Note: the PDK is modified. The flow below ran on ASAP7 with modified .lib files, in which the cells' delays, pin capacitances and power were randomly rescaled. The results are therefore not those of the original ASAP7. The other PDK files (.lef, .gds, wire RC) are unchanged.

### src/rtl/instr_sequencer.sv
// Multi-cycle control sequencer: latches an III_XXX_YYY instruction and steps it through T1..T3.
// Optional feature macro: MVNZ_EN (opcode 100 = mvnz, conditional move on !g_zero).
module instr_sequencer #(
    parameter int unsigned OPW  = 3,
    parameter int unsigned REGW = 3
) (
    input  logic                  clock,
    input  logic                  resetn,
    input  logic                  run,
    input  logic [OPW+2*REGW-1:0] din,
    input  logic                  g_zero,
    output logic [REGW-1:0]       rx_sel,
    output logic                  reg_write,
    output logic [3:0]            bus_sel,
    output logic                  a_in,
    output logic                  g_in,
    output logic                  add_sub,
    output logic                  done,
    output logic                  busy
);

    localparam int unsigned IW = OPW + 2 * REGW;

    localparam logic [OPW-1:0] OpMv   = OPW'(0);
    localparam logic [OPW-1:0] OpMvi  = OPW'(1);
    localparam logic [OPW-1:0] OpAdd  = OPW'(2);
    localparam logic [OPW-1:0] OpSub  = OPW'(3);
`ifdef MVNZ_EN
    localparam logic [OPW-1:0] OpMvnz = OPW'(4);
`endif

    localparam logic [3:0] BusDin  = 4'd8;
    localparam logic [3:0] BusG    = 4'd9;
    localparam logic [3:0] BusNone = 4'd15;

    typedef enum logic [1:0] {
        StIdle,
        StT1,
        StT2,
        StT3
    } state_e;

    state_e          state_q, state_d;
    logic [IW-1:0]   ir_q, ir_d;
    logic [OPW-1:0]  opcode;
    logic [REGW-1:0] reg_x;
    logic [REGW-1:0] reg_y;

    assign opcode = ir_q[IW-1 -: OPW];
    assign reg_x  = ir_q[2*REGW-1 -: REGW];
    assign reg_y  = ir_q[REGW-1:0];

`ifndef MVNZ_EN
    // g_zero only matters for mvnz; keep it visibly consumed in the default build.
    logic unused_g_zero;
    assign unused_g_zero = g_zero;
`endif

    always_ff @(posedge clock or negedge resetn) begin
        if (!resetn) begin
            state_q <= StIdle;
            ir_q    <= '0;
        end else begin
            state_q <= state_d;
            ir_q    <= ir_d;
        end
    end

    // Next state and IR capture; run/din are only looked at in IDLE.
    always_comb begin
        state_d = state_q;
        ir_d    = ir_q;
        unique case (state_q)
            StIdle: begin
                if (run) begin
                    ir_d    = din;
                    state_d = StT1;
                end
            end
            StT1: begin
                if (opcode == OpAdd || opcode == OpSub) begin
                    state_d = StT2;
                end else begin
                    state_d = StIdle;
                end
            end
            StT2:    state_d = StT3;
            StT3:    state_d = StIdle;
            default: state_d = StIdle;
        endcase
    end

    // Output decode from state and IR; g_zero enters only for mvnz in T1.
    always_comb begin
        rx_sel    = reg_x;
        reg_write = 1'b0;
        bus_sel   = BusNone;
        a_in      = 1'b0;
        g_in      = 1'b0;
        add_sub   = 1'b0;
        done      = 1'b0;
        busy      = (state_q != StIdle);
        unique case (state_q)
            StIdle: ;
            StT1: begin
                case (opcode)
                    OpMv: begin
                        bus_sel   = 4'(reg_y);
                        reg_write = 1'b1;
                        done      = 1'b1;
                    end
                    OpMvi: begin
                        bus_sel   = BusDin;
                        reg_write = 1'b1;
                        done      = 1'b1;
                    end
                    OpAdd, OpSub: begin
                        bus_sel = 4'(reg_x);
                        a_in    = 1'b1;
                    end
`ifdef MVNZ_EN
                    OpMvnz: begin
                        bus_sel   = 4'(reg_y);
                        reg_write = !g_zero;
                        done      = 1'b1;
                    end
`endif
                    default: begin
                        done = 1'b1;
                    end
                endcase
            end
            StT2: begin
                bus_sel = 4'(reg_y);
                g_in    = 1'b1;
                add_sub = opcode[0];
            end
            StT3: begin
                bus_sel   = BusG;
                reg_write = 1'b1;
                done      = 1'b1;
            end
            default: ;
        endcase
    end

endmodule

### config.mk
export PLATFORM = asap7
export DESIGN_NAME = instr_sequencer
export DESIGN_NICKNAME = d
export VERILOG_FILES = /design/src/rtl/instr_sequencer.sv
export SDC_FILE = /design/constraint.sdc
export NUM_CORES = 1
export LEC_CHECK = 0
export ABC_AREA = 1
export BUFFER_PORTS_ARGS = -buffer_cell BUFx2_ASAP7_75t_R
export CAP_MARGIN = 5
export CORE_AREA = 1 1 5.5 5.7
export CORNER = TC
export DETAILED_ROUTE_END_ITERATION = 12
export DIE_AREA = 0 0 6.5 6.7
export GPL_ROUTABILITY_DRIVEN = 0
export PLACE_DENSITY = 0.89
export SLEW_MARGIN = 15
export SYNTH_ARGS = -nofsm -noshare
export SYNTH_HDL_FRONTEND = slang
export SYNTH_SLANG_ARGS = --single-unit
export TC_NLDM_LIB_FILES = /design/modified/asap7sc7p5t_AO_RVT_TT_nldm_211120.lib /design/modified/asap7sc7p5t_INVBUF_RVT_TT_nldm_220122.lib /design/modified/asap7sc7p5t_OA_RVT_TT_nldm_211120.lib /design/modified/asap7sc7p5t_SIMPLE_RVT_TT_nldm_211120.lib /design/modified/asap7sc7p5t_SEQ_RVT_TT_nldm_220123.lib
export TNS_END_PERCENT = 1
### constraint.sdc
# times in ps, capacitances in fF
create_clock -name clock -period 307 [get_ports clock]
set_clock_uncertainty 15 [all_clocks]
set_input_delay 15.35 -clock clock [delete_from_list [all_inputs] [get_ports clock]]
set_output_delay 15.35 -clock clock [all_outputs]
set_load 1 [all_outputs]
### asap7_excerpts/config.mk
# Excerpt of asap7/config.mk
# The design's config.mk overrides what is set with ?=.
export DONT_USE_CELLS          = *x1p*_ASAP7* *xp*_ASAP7*
export DONT_USE_CELLS          += SDF* ICG*
export IO_PLACER_H             ?= M4
export IO_PLACER_V             ?= M5
export PLACE_DENSITY ?= 0.60
export MIN_ROUTING_LAYER       ?= M2
export MIN_CLK_ROUTING_LAYER   ?= M4
export MAX_ROUTING_LAYER       ?= M7
### asap7_excerpts/tech.lef
# Excerpt of asap7/lef/asap7_tech_1x_201209.lef
LAYER M1
  TYPE ROUTING ;
  DIRECTION VERTICAL ;
  PITCH 0.036 ;
  WIDTH 0.018 ;
END M1
LAYER M2
  TYPE ROUTING ;
  DIRECTION HORIZONTAL ;
  WIDTH 0.018 ;
  PITCH 0.045 0.036 ;
END M2
LAYER M3
  TYPE ROUTING ;
  DIRECTION VERTICAL ;
  PITCH 0.036 ;
  WIDTH 0.018 ;
END M3
LAYER M4
  TYPE ROUTING ;
  DIRECTION HORIZONTAL ;
  PITCH 0.048 ;
  WIDTH 0.024 ;
END M4
LAYER M5
  TYPE ROUTING ;
  DIRECTION VERTICAL ;
  PITCH 0.048 ;
  WIDTH 0.024 ;
END M5
LAYER M6
  TYPE ROUTING ;
  DIRECTION HORIZONTAL ;
  PITCH 0.064 ;
  WIDTH 0.032 ;
END M6
LAYER M7
  TYPE ROUTING ;
  DIRECTION VERTICAL ;
  PITCH 0.064 ;
  WIDTH 0.032 ;
  TYPE ROUTING ;
  DIRECTION VERTICAL ;
END M7
# Excerpt of asap7/lef/asap7sc7p5t_28_R_1x_220121a.lef
SITE asap7sc7p5t
  CLASS CORE ;
  SIZE 0.054 BY 0.270 ;
END asap7sc7p5t
### asap7_excerpts/setRC.tcl
# Excerpt of asap7/setRC.tcl
# Resistance in kohm and capacitance in fF, per um of wire. Final timing uses extracted values instead.
set_layer_rc -layer M2 -resistance 4.62311E-02 -capacitance 1.84542E-01
set_layer_rc -layer M3 -resistance 3.63251E-02 -capacitance 1.53955E-01
set_layer_rc -layer M4 -resistance 2.03083E-02 -capacitance 1.89434E-01
set_layer_rc -layer M5 -resistance 1.93005E-02 -capacitance 1.71593E-01
set_layer_rc -layer M6 -resistance 1.18619E-02 -capacitance 1.76146E-01
set_layer_rc -layer M7 -resistance 1.25311E-02 -capacitance 1.47030E-01
set_wire_rc -signal -resistance 3.23151E-02 -capacitance 1.73323E-01
set_wire_rc -clock -resistance 5.13971E-02 -capacitance 1.44549E-01
### asap7_excerpts/modified/cells.lib
/* Modified .lib (not the original ASAP7 values) */
/* An excerpt, not the whole library; the values are the modified ones that the flow read. Cells:
   for some kinds of gate, the type with the most total area after synthesis of run 1. It also
   covers part of the worst setup path after synthesis of run 1. Some of that path's arcs have their
   delay table, with only the index points near the path's slews and loads. Further tables are
   examples, with their first few index points only. Units and nominal conditions, the same in each
   file, are given once. Other cells, attributes and tables are omitted. */
/* /design/modified/asap7sc7p5t_AO_RVT_TT_nldm_211120.lib (modified) */
library (asap7sc7p5t_AO_RVT_TT_nldm_211120) {
  delay_model : table_lookup;
  capacitive_load_unit (1,ff);
  leakage_power_unit : "1pW";
  time_unit : "1ps";
  voltage_unit : "1V";
  nom_voltage : 0.7;
  lu_table_template (delay_template_7x7_x1) {
    variable_1 : input_net_transition;
    variable_2 : total_output_net_capacitance;
  }
  power_lut_template (power_template_7x7_x1) {
    variable_1 : input_transition_time;
    variable_2 : total_output_net_capacitance;
  }
  cell (AO21x1_ASAP7_75t_R) {
    area : 0.08748;
    leakage_power () {
      value : 95.8531;
    }
    pin (Y) {
      direction : output;
      function : "(A1 * A2) + (B)";
      internal_power () {
        related_pin : "B";
        when : "(!A1 * !A2)";
        rise_power (power_template_7x7_x1) {
          index_1 ("5, 10");
          index_2 ("0.72, 1.44, 2.88");
          values ( \
            "0.0808576, 0.0841008, 0.086756", \
            "0.0775296, 0.0805896, 0.0833424" \
          );
        }
      }
    }
    pin (A1) {
      direction : input;
      capacitance : 0.633868;
    }
    pin (A2) {
      direction : input;
      capacitance : 0.649823;
    }
    pin (B) {
      direction : input;
      capacitance : 0.65064;
    }
  }
  cell (AOI21x1_ASAP7_75t_R) {
    area : 0.11664;
    pin (Y) {
      direction : output;
      function : "(!A1 * !B) + (!A2 * !B)";
      timing () {
        related_pin : "A2";
        timing_sense : negative_unate;
        timing_type : combinational;
        cell_fall (delay_template_7x7_x1) {
          index_1 ("5, 10");
          index_2 ("0.72, 1.44");
          values ( \
            "5.15526, 6.54175", \
            "5.9562, 7.35187" \
          );
        }
      }
    }
    pin (A1) {
      direction : input;
      capacitance : 1.26827;
    }
    pin (A2) {
      direction : input;
      capacitance : 1.09815;
    }
    pin (B) {
      direction : input;
      capacitance : 1.29318;
    }
  }
}
/* /design/modified/asap7sc7p5t_INVBUF_RVT_TT_nldm_220122.lib (modified) */
library (asap7sc7p5t_INVBUF_RVT_TT_nldm_211120) {
  lu_table_template (delay_template_7x7_x1) {
    variable_1 : input_net_transition;
    variable_2 : total_output_net_capacitance;
  }
  cell (BUFx6f_ASAP7_75t_R) {
    area : 0.1458;
    leakage_power () {
      value : 327.418;
    }
    pin (Y) {
      direction : output;
      function : "A";
      timing () {
        related_pin : "A";
        timing_sense : positive_unate;
        timing_type : combinational;
        cell_fall (delay_template_7x7_x1) {
          index_1 ("5, 10, 20, 40");
          index_2 ("2.88, 5.76, 11.52");
          values ( \
            "9.98915, 11.4057, 13.7744", \
            "11.1421, 12.5598, 14.9333", \
            "13.3941, 14.7917, 17.1654", \
            "17.1824, 18.6494, 21.1056" \
          );
        }
      }
    }
    pin (A) {
      direction : input;
      capacitance : 1.15476;
    }
  }
  cell (INVx1_ASAP7_75t_R) {
    area : 0.04374;
    leakage_power () {
      value : 53.2052;
    }
    pin (Y) {
      direction : output;
      function : "!A";
    }
    pin (A) {
      direction : input;
      capacitance : 0.706718;
    }
  }
  cell (INVx2_ASAP7_75t_R) {
    area : 0.05832;
    pin (Y) {
      direction : output;
      function : "!A";
      timing () {
        related_pin : "A";
        timing_sense : negative_unate;
        timing_type : combinational;
        cell_rise (delay_template_7x7_x1) {
          index_1 ("5, 10");
          index_2 ("2.88, 5.76");
          values ( \
            "9.79133, 15.8129", \
            "11.6349, 17.6184" \
          );
        }
      }
    }
    pin (A) {
      direction : input;
      capacitance : 1.3598;
    }
  }
}
/* /design/modified/asap7sc7p5t_OA_RVT_TT_nldm_211120.lib (modified) */
library (asap7sc7p5t_OA_RVT_TT_nldm_211120) {
  lu_table_template (delay_template_7x7_x1) {
    variable_1 : input_net_transition;
    variable_2 : total_output_net_capacitance;
  }
  cell (OAI21x1_ASAP7_75t_R) {
    area : 0.11664;
    leakage_power () {
      value : 89.6544;
    }
    pin (Y) {
      direction : output;
      function : "(!A1 * !A2) + (!B)";
      timing () {
        related_pin : "A1";
        timing_sense : negative_unate;
        timing_type : combinational;
        cell_rise (delay_template_7x7_x1) {
          index_1 ("5, 10, 20");
          index_2 ("0.72, 1.44, 2.88");
          values ( \
            "7.64538, 9.75424, 13.9395", \
            "8.76796, 10.898, 15.1097", \
            "11.0964, 13.337, 17.5634" \
          );
        }
      }
    }
    pin (A1) {
      direction : input;
      capacitance : 1.07903;
    }
    pin (A2) {
      direction : input;
      capacitance : 0.923922;
    }
    pin (B) {
      direction : input;
      capacitance : 1.21317;
    }
  }
}
/* /design/modified/asap7sc7p5t_SIMPLE_RVT_TT_nldm_211120.lib (modified) */
library (asap7sc7p5t_SIMPLE_RVT_TT_nldm_211120) {
  lu_table_template (delay_template_7x7_x1) {
    variable_1 : input_net_transition;
    variable_2 : total_output_net_capacitance;
  }
  power_lut_template (power_template_7x7_x1) {
    variable_1 : input_transition_time;
    variable_2 : total_output_net_capacitance;
  }
  cell (AND3x1_ASAP7_75t_R) {
    area : 0.08748;
    leakage_power () {
      value : 82.6232;
    }
    pin (Y) {
      direction : output;
      function : "(A * B * C)";
      timing () {
        related_pin : "A";
        timing_sense : positive_unate;
        timing_type : combinational;
        cell_rise (delay_template_7x7_x1) {
          index_1 ("20, 40, 80");
          index_2 ("1.44, 2.88");
          values ( \
            "17.2751, 21.0204", \
            "20.1662, 23.9589", \
            "23.9923, 27.816" \
          );
        }
      }
    }
    pin (A) {
      direction : input;
      capacitance : 0.766682;
    }
    pin (B) {
      direction : input;
      capacitance : 0.71892;
    }
    pin (C) {
      direction : input;
      capacitance : 0.717977;
    }
  }
  cell (NAND2x1_ASAP7_75t_R) {
    area : 0.08748;
    leakage_power () {
      value : 78.4625;
    }
    pin (Y) {
      direction : output;
      function : "(!A) + (!B)";
      timing () {
        related_pin : "A";
        timing_sense : negative_unate;
        timing_type : combinational;
        cell_rise (delay_template_7x7_x1) {
          index_1 ("5, 10");
          index_2 ("0.72, 1.44");
          values ( \
            "7.67905, 9.87256", \
            "8.94845, 11.214" \
          );
        }
      }
    }
    pin (A) {
      direction : input;
      capacitance : 1.31694;
    }
    pin (B) {
      direction : input;
      capacitance : 1.31714;
    }
  }
  cell (NOR2x1_ASAP7_75t_R) {
    area : 0.08748;
    leakage_power () {
      value : 49.2377;
    }
    pin (Y) {
      direction : output;
      function : "(!A * !B)";
      timing () {
        related_pin : "A";
        timing_sense : negative_unate;
        timing_type : combinational;
        cell_rise (delay_template_7x7_x1) {
          index_1 ("5, 10, 20");
          index_2 ("0.72, 1.44, 2.88");
          values ( \
            "7.50189, 9.76969, 14.2373", \
            "8.71725, 11.003, 15.4938", \
            "10.6469, 13.1903, 17.7052" \
          );
        }
      }
      internal_power () {
        related_pin : "B";
        rise_power (power_template_7x7_x1) {
          index_1 ("5, 10");
          index_2 ("0.72, 1.44");
          values ( \
            "0.221239, 0.225574", \
            "0.214224, 0.220896" \
          );
        }
      }
    }
    pin (A) {
      direction : input;
      capacitance : 1.17159;
    }
    pin (B) {
      direction : input;
      capacitance : 1.1901;
    }
  }
  cell (TIEHIx1_ASAP7_75t_R) {
    area : 0.04374;
    leakage_power () {
      value : 0.797918;
    }
    pin (H) {
      direction : output;
      function : "1";
    }
  }
}
/* /design/modified/asap7sc7p5t_SEQ_RVT_TT_nldm_220123.lib (modified) */
library (asap7sc7p5t_SEQ_RVT_TT_nldm_220123) {
  lu_table_template (delay_template_7x7) {
    variable_1 : input_net_transition;
    variable_2 : total_output_net_capacitance;
  }
  power_lut_template (passive_power_template_7x1) {
    variable_1 : input_transition_time;
  }
  cell (DFFASRHQNx1_ASAP7_75t_R) {
    area : 0.37908;
    leakage_power () {
      value : 282.784;
    }
    pin (QN) {
      direction : output;
      function : "IQN";
      timing () {
        related_pin : "CLK";
        timing_sense : non_unate;
        timing_type : rising_edge;
        cell_fall (delay_template_7x7) {
          index_1 ("5, 10, 20");
          index_2 ("0.72, 1.44");
          values ( \
            "29.8203, 33.1358", \
            "30.7958, 34.119", \
            "32.7096, 36.0336" \
          );
        }
      }
    }
    pin (CLK) {
      direction : input;
      capacitance : 0.624914;
      internal_power () {
        when : "(!D * !RESETN * !SETN * !QN)";
        rise_power (passive_power_template_7x1) {
          index_1 ("5, 10");
          values ( \
            "0.250993, 0.248262" \
          );
        }
      }
    }
    pin (D) {
      direction : input;
      capacitance : 0.758267;
    }
    pin (RESETN) {
      direction : input;
      capacitance : 0.998717;
    }
    pin (SETN) {
      direction : input;
      capacitance : 1.45726;
    }
    ff (IQN,IQNN) {
      clear : "!SETN";
      clocked_on : "CLK";
      next_state : "!D";
      preset : "!RESETN";
    }
  }
}
The following results are with the modified .lib, not the original.
# --- The excerpt's cells in the synthesized netlist of run 1 ---
synth_cell_usage:
  columns: ["lib_cell", "count", "total_area_um2"]
  rows:
  - ["DFFASRHQNx1", 11, 4.170]
  - ["AO21x1", 11, 0.962]
  - ["NOR2x1", 11, 0.962]
  - ["OAI21x1", 5, 0.583]
  - ["AND3x1", 5, 0.437]
  - ["BUFx6f", 3, 0.437]
  - ["NAND2x1", 5, 0.437]
  - ["AOI21x1", 3, 0.350]
  - ["INVx1", 7, 0.306]
  - ["INVx2", 2, 0.117]
  - ["TIEHIx1", 1, 0.044]
  - ["types not in the excerpt (5)", 12, 1.181]
  - ["all cells", 76, 9.987]

# --- Worst setup path after synthesis of run 1, arc by arc ---
# No wires, ideal clock.
synth_path_start:
  path_kind: "register -> output"
  launch_clock_arrival_ps: 0.0
synth_path_arcs:
  columns: ["lib_cell", "pins", "edges", "input_transition_ps", "fanout", "load_cap_fF", "arc_delay_ps"]
  rows:
  - ["DFFASRHQNx1", "CLK to QN", "rise to fall", 0.0, 1, 1.15, 30.8]
  - ["BUFx6f", "A to Y", "fall to fall", 14.3, 8, 7.32, 14.2]
  - ["INVx2", "A to Y", "fall to rise", 8.2, 5, 4.69, 14.8]
  - ["AND3x1", "A to Y", "rise to rise", 23.2, 3, 2.00, 19.2]
  - ["AND2x2", "B to Y", "rise to rise", 13.7, 1, 1.10, 12.4]
  - ["AOI21x1", "A2 to Y", "rise to fall", 6.0, 1, 1.00, 5.9]
synth_capture:
  arrival_time_ps: 97.2
  t_required_ps: 276.7
  path_slack_ps: 179.5

The following results are with the modified .lib, not the original.
==> qor.csv, run 1 <==
stage,metric,value,unit
clock_network,cts_tree,done,
grt,grt.overflow.total,0,
run_status,status,"complete, no violations",
logic_synthesis,synth_cells,76,
place,dp_hpwl,130,um
power,p_int,0.000161,W
routing,wirelength,183,um
routing,first_pass_iters,2,
routing,viasPerCell,4.95,
critical_path,cp_slowest_cell,DFFASRHQNx1,
finish,fin_nets,141,
sta,slew_violations,0,
finish,diodes,0,
floorplan,die-width,6.50,um
floorplan,num_io_pins,26,
finish,postLayoutCoreUtil,0.691,
place,place_inst,135,
logic_synthesis,synth.avg_cell_area,0.131,um^2
sta,rsz0062_at_grt,no,
critical_path,critPathMaxFanout,8,
critical_path,r2r_cells,3,
critical_path,crit_path_end_kind,output pin,
clock_network,cts-root-buf,BUFx2,
sta,worstMarginPinSlew,107,ps
routing,postRouteAntennaNets,0,
power,power.density,20600,nW/um^2
worst_hold_path,hold_class,in2reg,
critical_path,worstPathArrival,161,ps
routing,wl_per_cell,1.14,um
place,place_ws,138,ps
sta,slew_headroom,0.666,
grt,gr-usage-all-layers,0.0575,
sta,setup-tns-final,0,ps
place,port_buffers,24,
critical_path,required,277,ps
sta,final-setup-viol-count,0,
routing,via_count,797,
floorplan,num_rows,17,
critical_path,rr_startpoint,state_q[1],
logic_synthesis,yosysWarnings,1,
clock_network,clkSinkCount,11,
critical_path,path_cells,"INVx2, AND3x1, AND2x2, AOI21x1, BUFx2",
routing,drt_iter0_drc,24,
grt,grt_pass1_wl,312,um
power,pwr-share-clk,0.129,
clock_network,cts_resized,0,
finish,fin_cells,161,
finish,final_layout_size_suffix_gt1_frac,0.449,
routing,drc,0,
power,combPwrFrac,0.520,
sta,fmax,5.23,GHz
critical_path,worst_path_largest_cell_delay,53,ps
floorplan,initial_core_util,0.491,
worst_hold_path,min_path_cells,3,
logic_synthesis,synth_cell_types,16,
floorplan,die_h,6.70,um
worst_hold_path,hold_start,din[5],
grt,grt_max_degree,19,
critical_path,reg2reg_to,ir_q[5],
floorplan,die_area,43.6,um^2
logic_synthesis,ys_ff_latch,11,
clock_network,h-tree-depth,1,
power,swShare,0.444,
logic_synthesis,synth_ff_type,DFFASRHQNx1,
run,drv_cap,0,
critical_path,rrSetupSlack,131,ps
sta,fin_ws,116,ps
sta,hold_ws,1.28,ps
critical_path,start_kind,flop,
clock_network,ctsLongestPathBuffers,2,
power,seqPwrFrac,0.351,
finish,area_delta_synth_final,40.6,%
floorplan,core,20.3,um^2
sta,min_period,191,ps
grt,grt_pass1_vias,778,
logic_synthesis,synth.cell_area,9.99,um^2
critical_path,startpoint,state_q[0],
critical_path,criticalPathCategory,reg2out,
sta,period_share,0.623,
power,power.switching,0.000128,W
worst_hold_path,holdPathEnd,ir_q[5],
clock_network,cts_buffers,3,
power,static-leakage-power,7.64,nW
clock_network,clk_pin_slew_worst_paths,17,ps
logic_synthesis,ys_seq_area_frac,0.418,
power,max-vdd-ir-drop,5.52,mV
clock_network,clock_latency,26,ps
logic_synthesis,synthArstFlopShare,1.00,
sta,finalHoldViolations,0,
## routing by layer
layer | routed length (um) | global-route usage | vias up
M1 | - | - | 326
M2 | 63 | 0.116 | 402
M3 | 90 | 0.110 | 50
M4 | 15 | 0.0185 | 19
M5 | 14 | 0.0400 | 0
M6 | 0 | 0 | 0
M7 | 0 | 0 | -
## cells by family (layout without fill, tap and decap cells)
| logic type | Yosys count | count (layout) | synth area share |
|---|---|---|---|
| and+or+nand+nor | 26 | 26 | 0.229 |
| buffers and inverters | 18 | 59 | 0.149 |
| AOI/OAI and AO/OA | 20 | 20 | 0.200 |
| other | 1 | 11 | 0.00438 |
| DFF | 11 | 11 | 0.418 |
## synthesized netlist by cell type (2+ instances only)
cell | instances | share of area
BUFx2 | 5 | 0.036
INVx2 | 2 | 0.012
AND2x2 | 4 | 0.035
AND3x1 | 5 | 0.044
AOI21x1 | 3 | 0.035
NOR2x1 | 11 | 0.096
BUFx6f | 3 | 0.044
OAI21x1 | 5 | 0.058
AO21x1 | 11 | 0.096
INVx1 | 7 | 0.031
DFFASRHQNx1 | 11 | 0.42
NAND2x1 | 5 | 0.044
## through the flow
stage / instance area, um^2 / power [W]
6_report: 14.0 / 0.000289
3_5_place_dp: 12.1 / 0.000249
2_1_floorplan: 10.4 / 0.000234
3_3_place_gp: 12.1 / 0.000246
4_1_cts: 14.0 / 0.000291
5_1_grt: 14.0 / 0.000301
## cell usage in the layout, fill, tap and decap left out, drive strengths merged
cell	n
BUF	50
AO21	12
NOR2	11
DFFASRHQN	11
TIEHI	11
INV	9
NAND2	5
AND3	5
OAI21	5
AND2	4
AOI21	3
AND4	1
## cell type report
class	instances	area (um^2)
flip-flops and latches	11	4.17
inverters	9	0.423
clock buffers	4	0.335
well taps	34	0.991
repair buffers	46	3.35
fillers	107	6.28
tie cells	11	0.481
multi-input cells	46	4.29
## worst max-delay path, delay by kind of cell (launching register included)
family / cells / cell delay (ps)
flops: 1 / 53
buf+inv: 2 / 40
compound gates: 1 / 5
simple gates: 2 / 35
## state kept, by name, summed over array words and instances, names as in the netlist
name     flops
state_q      2
ir_q         9
## worst max path at each step
stage | end
floorplan | bus_sel[0]
global placement | ir_q[5]
detailed placement | ir_q[5]
CTS | bus_sel[0]
global route | done
finish | bus_sel[0]
## power by group through the flow
stage / Clock [W] / Sequential, W / Combinational, W
3_5_place_dp: 0 / 0.000103 / 0.000146
4_1_cts: 0.0000376 / 0.000102 / 0.000151
6_report: 0.0000373 / 0.000102 / 0.000150
3_3_place_gp: 0 / 0.000102 / 0.000144
2_1_floorplan: 0 / 0.0000824 / 0.000152
5_1_grt: 0.0000391 / 0.000104 / 0.000158
## timing repair
| item | in CTS | in global routing |
|---|---|---|
| hold buffers | 22 | 0 |
| hold endpoints to repair | 21 | 0 |
| setup buffers | 0 | 0 |
Power figures use the tool's default switching activity.
==> run 2: changes to the inputs <==
CORE_AREA = 1 1 5.6 5.8   (was 1 1 5.5 5.7)
DIE_AREA = 0 0 6.6 6.8   (was 0 0 6.5 6.7)
PLACE_DENSITY = 0.86   (was 0.89)
clock period = 190 ps   (was 307 ps; I/O delays follow)
The following results are with the modified .lib, not the original.
==> run 2 against run 1 <==
  * Sequential power up 61%
  * Combinational power up 65%
  * Global-route usage down 0.075 points
  * Critical endpoint unchanged
  * Die area up 3.1%
  * Total power up 63%
  * Register-to-register slack worse by 90 ps
  * Via count up 1.3%
==> qor.csv, run 2 (synthesis results as in run 1) <==
stage,metric,value,unit,change
sta,finalHoldViolations,0,,unchanged
power,combPwrFrac,0.525,,+0.005
critical_path,cp_slowest_cell,DFFASRHQNx1,,
power,seqPwrFrac,0.348,,-0.003
sta,worstMarginPinSlew,52.0,ps,-54.8 ps
finish,final_layout_size_suffix_gt1_frac,0.457,,+0.00855
grt,grt.overflow.total,0,,unchanged
critical_path,criticalPathCategory,reg2out,,
critical_path,critPathMaxFanout,8,,unchanged
power,swShare,0.442,,-0.00217
finish,largest_reg_flops,9,,unchanged
finish,diodes,0,,unchanged
floorplan,initial_core_util,0.480,,-0.0117
power,max-vdd-ir-drop,10.1,mV,+83%
floorplan,num_rows,17,,unchanged
critical_path,worst_path_largest_cell_delay,53,ps,about the same
clock_network,cts-root-buf,BUFx2,,
sta,fmax,5.43,GHz,
power,finalPower,0.000472,W,+63%
clock_network,ctsLongestPathBuffers,2,,unchanged
finish,top_regs,"ir_q x9, state_q x2",,
place,dp_hpwl,132,um,+1.5%
finish,fin_nets,143,,+1.4%
finish,layout_commonest_cell,BUFx2,,
sta,min_period,184,ps,
worst_hold_path,hold_class,in2async,,
routing,wl_m3,94,um,+4.4%
sta,fin_ws,5.82,ps,-110 ps
finish,largest-register,ir_q,,
routing,wirelength,184,um,+0.55%
critical_path,start_kind,flop,,
grt,grt_pass1_vias,785,,+0.90%
routing,first_pass_iters,2,,unchanged
routing,route.layer.m2.wl,57,um,-9.5%
critical_path,required,166,ps,-111 ps
critical_path,cp_top_family,flip-flops,,
grt,gr-usage-all-layers,0.0567,,-0.000746
sta,setup-tns-final,0,ps,unchanged
sta,period_share,0.969,,
place,port_buffers,24,,unchanged
power,p_int,0.000263,W,+64%
place,place_ws,35.8,ps,-102 ps
floorplan,die-width,6.60,um,+1.5%
clock_network,clock_latency,25,ps,about the same
clock_network,cts_hold_buf,23,,+4.5%
clock_network,cts_buffers,3,,unchanged
critical_path,path_cells,"INVx2, AND3x1, AND2x2, AOI21x1, BUFx2",,
place,dpl-instance-area,12.2,um^2,+0.72%
routing,wl_m4,20,um,+33%
grt,grt_max_degree,19,,unchanged
routing,via_count,807,,+1.3%
clock_network,post-cts-setup-buffers,0,,unchanged
routing,postRouteAntennaNets,0,,unchanged
floorplan,core,20.8,um^2,+2.4%
sta,slew_headroom,0.837,,+0.171
floorplan,die_area,44.9,um^2,+3.1%
sta,slew_violations,0,,unchanged
routing,viasPerCell,4.95,,about the same
clock_network,clkSinkCount,11,,unchanged
floorplan,num_io_pins,26,,unchanged
critical_path,worst-path-buf-inv,2,,unchanged
finish,mostFrequentLayoutCells,"BUFx2 (50), NOR2x1 (11), AO21x1 (11), DFFASRHQNx1 (11), TIEHIx1 (11)",,
power,power.density,33200,nW/um^2,+61%
clock_network,h-tree-depth,1,,unchanged
floorplan,die_h,6.80,um,+1.5%
clock_network,cts_resized,0,,unchanged
sta,rsz0062_at_grt,no,,
routing,wl_per_cell,1.13,um,-0.69%
finish,area_delta_synth_final,42.2,%,
clock_network,cts_tree,done,,
grt,grt_pass1_wl,312,um,unchanged
sta,final-setup-viol-count,0,,unchanged
critical_path,crit_path_end_kind,output pin,,
clock_network,clk_pin_slew_worst_paths,16,ps,about the same
power,power.switching,0.000208,W,+62%
power,static-leakage-power,7.80,nW,+2.0%
run_status,status,"complete, no violations",,
routing,drc,0,,unchanged
run,drv_cap,0,,unchanged
routing,drt_iter0_drc,3,,-88%
critical_path,worstPathArrival,160,ps,about the same
power,pwr-share-clk,0.127,,-0.002
finish,fin_area,14.2,um^2,+1.1%
run 2: changes by cell type in the layout (fill, tap and decap cells not counted):
cell   previous run  this run
BUFx2            49        50
BUFx3             0         1
run 2: power groups by stage:
| stage | Sequential [W] | Combinational [W] | Clock (W) |
|---|---|---|---|
| 4_1_cts | 0.000164 | 0.000249 | 0.0000610 |
| 3_3_place_gp | 0.000164 | 0.000237 | 0 |
| 2_1_floorplan | 0.000133 | 0.000245 | 0 |
| 5_1_grt | 0.000167 | 0.000261 | 0.0000628 |
| 6_report | 0.000164 | 0.000248 | 0.0000599 |
| 3_5_place_dp | 0.000165 | 0.000240 | 0 |
run 2: layer usage:
layer	global-route usage	part of all wire	up-vias
M1	-	-	330
M7	0	0	-
M6	0	0	0
M3	0.117	0.51	45
M2	0.104	0.31	416
M4	0.0267	0.11	16
M5	0.0312	0.065	0
run 2: per-stage QoR:
stage                     utilization  hold slack [ps]  std cells
after floorplan                     -            -17.6         86
after global placement          0.585             1.75        136
after global routing            0.682             1.13        163
after CTS                       0.682            0.765        163
after detailed placement        0.585             2.27        136
final                           0.682             1.79        163
run 2: area by class of cell:
type,instances,area [um^2]
inverters,9,0.423
fillers,116,6.62
clock buffers,4,0.335
multi-input cells,46,4.29
well taps,34,0.991
repair buffers,48,3.51
flip-flops and latches,11,4.17
tie cells,11,0.481
run 2: worst paths after layout:
kind / from / endpoint / depth (start not counted) / slack, ps
min in group clock: din[7] / ir_q[7] / 4 / 3
max in group asynchronous: resetn / ir_q[0] / 4 / 148
max: state_q[0] / bus_sel[0] / 5 / 6
min reg2reg: ir_q[3] / ir_q[3] / 2 / 33
min: resetn / ir_q[1] / 4 / 2
max reg2reg: state_q[1] / ir_q[2] / 4 / 41
run 2: worst reg2reg max path, stage delays in order, from the launching register on:
cell         delay (ps)
DFFASRHQNx1          53
AND3x1               19
BUFx3                22
NOR2x1               19
AO21x1               16
==> run 3: changes to the inputs <==
ABC_AREA = unset   (was 1)
PLACE_DENSITY = 0.85   (was 0.86)
The following results are with the modified .lib, not the original.
==> run 3 against run 2 <==
  * Synthesized cell count is 6.6% lower
  * Maximum frequency up 6.7%
  * Clock power grew 2%
  * Register-to-register slack improved by 7 ps
  * Cell count decreased by 1.8%
  * Sequential cell count unchanged
  * Die area is the same
==> qor.csv, run 3 <==
stage,metric,value,unit,change
sta,fmax,5.79,GHz,+6.7%
floorplan,num_io_pins,26,,unchanged
clock_network,clock_latency,26,ps,about the same
grt,grt.overflow.total,0,,unchanged
routing,wl_m3,94,um,unchanged
finish,largest-register,ir_q,,
finish,top_regs,"ir_q x9, state_q x2",,
routing,viasPerCell,5.04,,+1.9%
critical_path,crit_path_end_kind,output pin,,
clock_network,h-tree-depth,1,,unchanged
finish,fin_nets,140,,-2.1%
power,finalPower,0.000500,W,+6.0%
floorplan,core,20.8,um^2,unchanged
critical_path,cp_slowest_cell,DFFASRHQNx1,,
logic_synthesis,yosysWarnings,1,,unchanged
clock_network,clk_pin_slew_worst_paths,16,ps,about the same
finish,final_layout_size_suffix_gt1_frac,0.524,,+0.0664
floorplan,initial_core_util,0.466,,-0.0140
logic_synthesis,synth_top_area_cell,DFFASRHQNx1,,
finish,layout_commonest_cell,BUFx2,,
sta,period_share,0.908,,-0.0611
finish,nFillCells,130,,+12%
power,combPwrFrac,0.561,,+0.036
critical_path,worst_path_largest_cell_delay,53,ps,about the same
clock_network,cts_tree,done,,
finish,largest_reg_flops,9,,unchanged
place,port_buffers,24,,unchanged
critical_path,path_cells,"NOR2x1, OR3x1, AO32x1, BUFx2",,
power,p_int,0.000291,W,+10%
sta,slew_violations,0,,unchanged
clock_network,ctsLongestPathBuffers,2,,unchanged
logic_synthesis,synth.cell_area,9.70,um^2,-2.9%
power,seqPwrFrac,0.317,,-0.031
grt,grt_pass1_wl,312,um,unchanged
critical_path,required,166,ps,about the same
routing,drc,0,,unchanged
critical_path,criticalPathCategory,reg2out,,
logic_synthesis,yosys-top-cells-count,"DFFASRHQNx1 (11), NOR2x1 (11), AO21x1 (8)",,
logic_synthesis,synthArstFlopShare,1.00,,unchanged
sta,final-setup-viol-count,0,,unchanged
routing,wl_m4,23,um,+15%
logic_synthesis,ys_seq_area_frac,0.430,,+0.0126
routing,drt_iter0_drc,11,,+8
logic_synthesis,synth_cells,71,,-6.6%
worst_hold_path,hold_class,in2async,,
finish,area_delta_synth_final,45.3,%,
sta,min_period,173,ps,-11.6 ps
grt,grt_pass1_vias,831,,+5.9%
sta,worstMarginPinSlew,62.9,ps,+10.9 ps
sta,slew_headroom,0.803,,-0.0342
power,power.switching,0.000209,W,+0.41%
run,drv_cap,0,,unchanged
sta,rsz0062_at_grt,no,,
place,dpl-instance-area,12.1,um^2,-0.96%
logic_synthesis,yosysTopAreaCellShare,0.430,,+0.0126
power,power.density,35500,nW/um^2,+6.8%
routing,first_pass_iters,2,,unchanged
power,max-vdd-ir-drop,11.8,mV,+17%
sta,setup-tns-final,0,ps,unchanged
critical_path,cp_top_family,flip-flops,,
grt,gr-usage-all-layers,0.0561,,-0.000668
run_status,status,"complete, no violations",,
clock_network,clkSinkCount,11,,unchanged
finish,diodes,0,,unchanged
routing,route.layer.m2.wl,56,um,-1.8%
finish,fin_area,14.1,um^2,-0.82%
power,pwr-share-clk,0.122,,-0.005
logic_synthesis,synth.avg_cell_area,0.137,um^2,+3.9%
grt,grt_max_degree,19,,unchanged
power,static-leakage-power,7.52,nW,-3.5%
place,dp_hpwl,133,um,+0.30%
critical_path,start_kind,flop,,
finish,postLayoutCoreUtil,0.676,,-0.00560
critical_path,critPathMaxFanout,9,,+1
critical_path,worstPathArrival,148,ps,-12 ps
routing,wirelength,188,um,+2.2%
floorplan,die_h,6.80,um,unchanged
routing,postRouteAntennaNets,0,,unchanged
routing,via_count,807,,unchanged
logic_synthesis,synth_ff_type,DFFASRHQNx1,,
floorplan,die_area,44.9,um^2,unchanged
floorplan,die-width,6.60,um,unchanged
logic_synthesis,synth_cell_types,22,,+6
sta,finalHoldViolations,0,,unchanged
clock_network,cts-root-buf,BUFx2,,
logic_synthesis,synth_area_leaders,"DFFASRHQNx1 (43%), NOR2x1 (9.9%), AO21x1 (7.2%)",,
logic_synthesis,ys_ff_latch,11,,unchanged
floorplan,num_rows,17,,unchanged
power,swShare,0.419,,-0.0231
critical_path,worst-path-buf-inv,1,,-1
routing,wl_per_cell,1.18,um,+4.1%
clock_network,cts_buffers,3,,unchanged
finish,mostFrequentLayoutCells,"BUFx2 (50), NOR2x1 (11), DFFASRHQNx1 (11), TIEHIx1 (11), AO21x1 (8)",,
[run 3: layout make-up]
type,instances,area [um^2],share of cell area
clock buffer,4,0.335,0.0238
inverter,8,0.365,0.0259
timing repair buffer,50,3.69,0.262
multi-input combinational,42,4.05,0.288
tap,34,0.991,0.0704
tie,11,0.481,0.0342
sequential,11,4.17,0.296
[run 3: power groups by stage]
stage	combinational [W]	sequential (W)	clock, W
after floorplan	0.000250	0.000143	0
after global routing	0.000295	0.000161	0.0000631
final	0.000280	0.000158	0.0000609
after CTS	0.000283	0.000159	0.0000615
after detailed placement	0.000274	0.000160	0
after global placement	0.000270	0.000159	0
[run 3: final timing paths]
| kind | endpoint | slack [ps] | from | depth (start not counted) |
|---|---|---|---|---|
| hold / removal | ir_q[3] | 0.3 | resetn | 4 |
| max in group asynchronous | ir_q[4] | 148 | resetn | 4 |
| setup reg to reg | ir_q[0] | 49 | state_q[1] | 5 |
| hold reg to reg | state_q[1] | 30 | state_q[1] | 2 |
| setup / recovery | bus_sel[0] | 17 | ir_q[7] | 4 |
| min in group clock | ir_q[4] | 3 | din[4] | 4 |
[run 3: worst reg2reg max path, stage delays in order (launching register included)]
cell	delay, ps
DFFASRHQNx1	34
BUFx3	16
AND3x1	16
BUFx3	23
NOR2x1	20
AO21x1	15
[run 3: timing repair]
| item | in CTS | in global routing |
|---|---|---|
| resized for setup | 0 | 0 |
| setup buffers | 0 | 0 |
| hold buffers | 23 | 0 |
| hold endpoints to repair | 21 | 0 |
[run 3: cell families (layout without fill, tap and decap cells)]
kind of cell / after synthesis / count (layout) / share of synthesized area
compound gates: 19 / 19 / 0.203
buf+inv: 17 / 62 / 0.147
flops: 11 / 11 / 0.430
other cells: 1 / 11 / 0.00451
simple gates: 23 / 23 / 0.215
[run 3: layer usage]
metal / up-vias / share of wire / track usage
M7: - / 0 / 0
M4: 15 / 0.12 / 0.0324
M6: 0 / 0 / 0
M2: 417 / 0.30 / 0.0850
M1: 324 / - / -
M5: 0 / 0.069 / 0.0352
M3: 51 / 0.50 / 0.123
[run 3: per-stage QoR]
| stage | cells | setup WS, ps | hold WS [ps] |
|---|---|---|---|
| after floorplan | 81 | 62.5 | -17.6 |
| after global placement | 133 | 47.3 | 1.89 |
| after detailed placement | 133 | 46.8 | 2.15 |
| after CTS | 160 | 17.4 | 0.621 |
| after global routing | 160 | 13.4 | 1.58 |
| final | 160 | 17.4 | 0.278 |
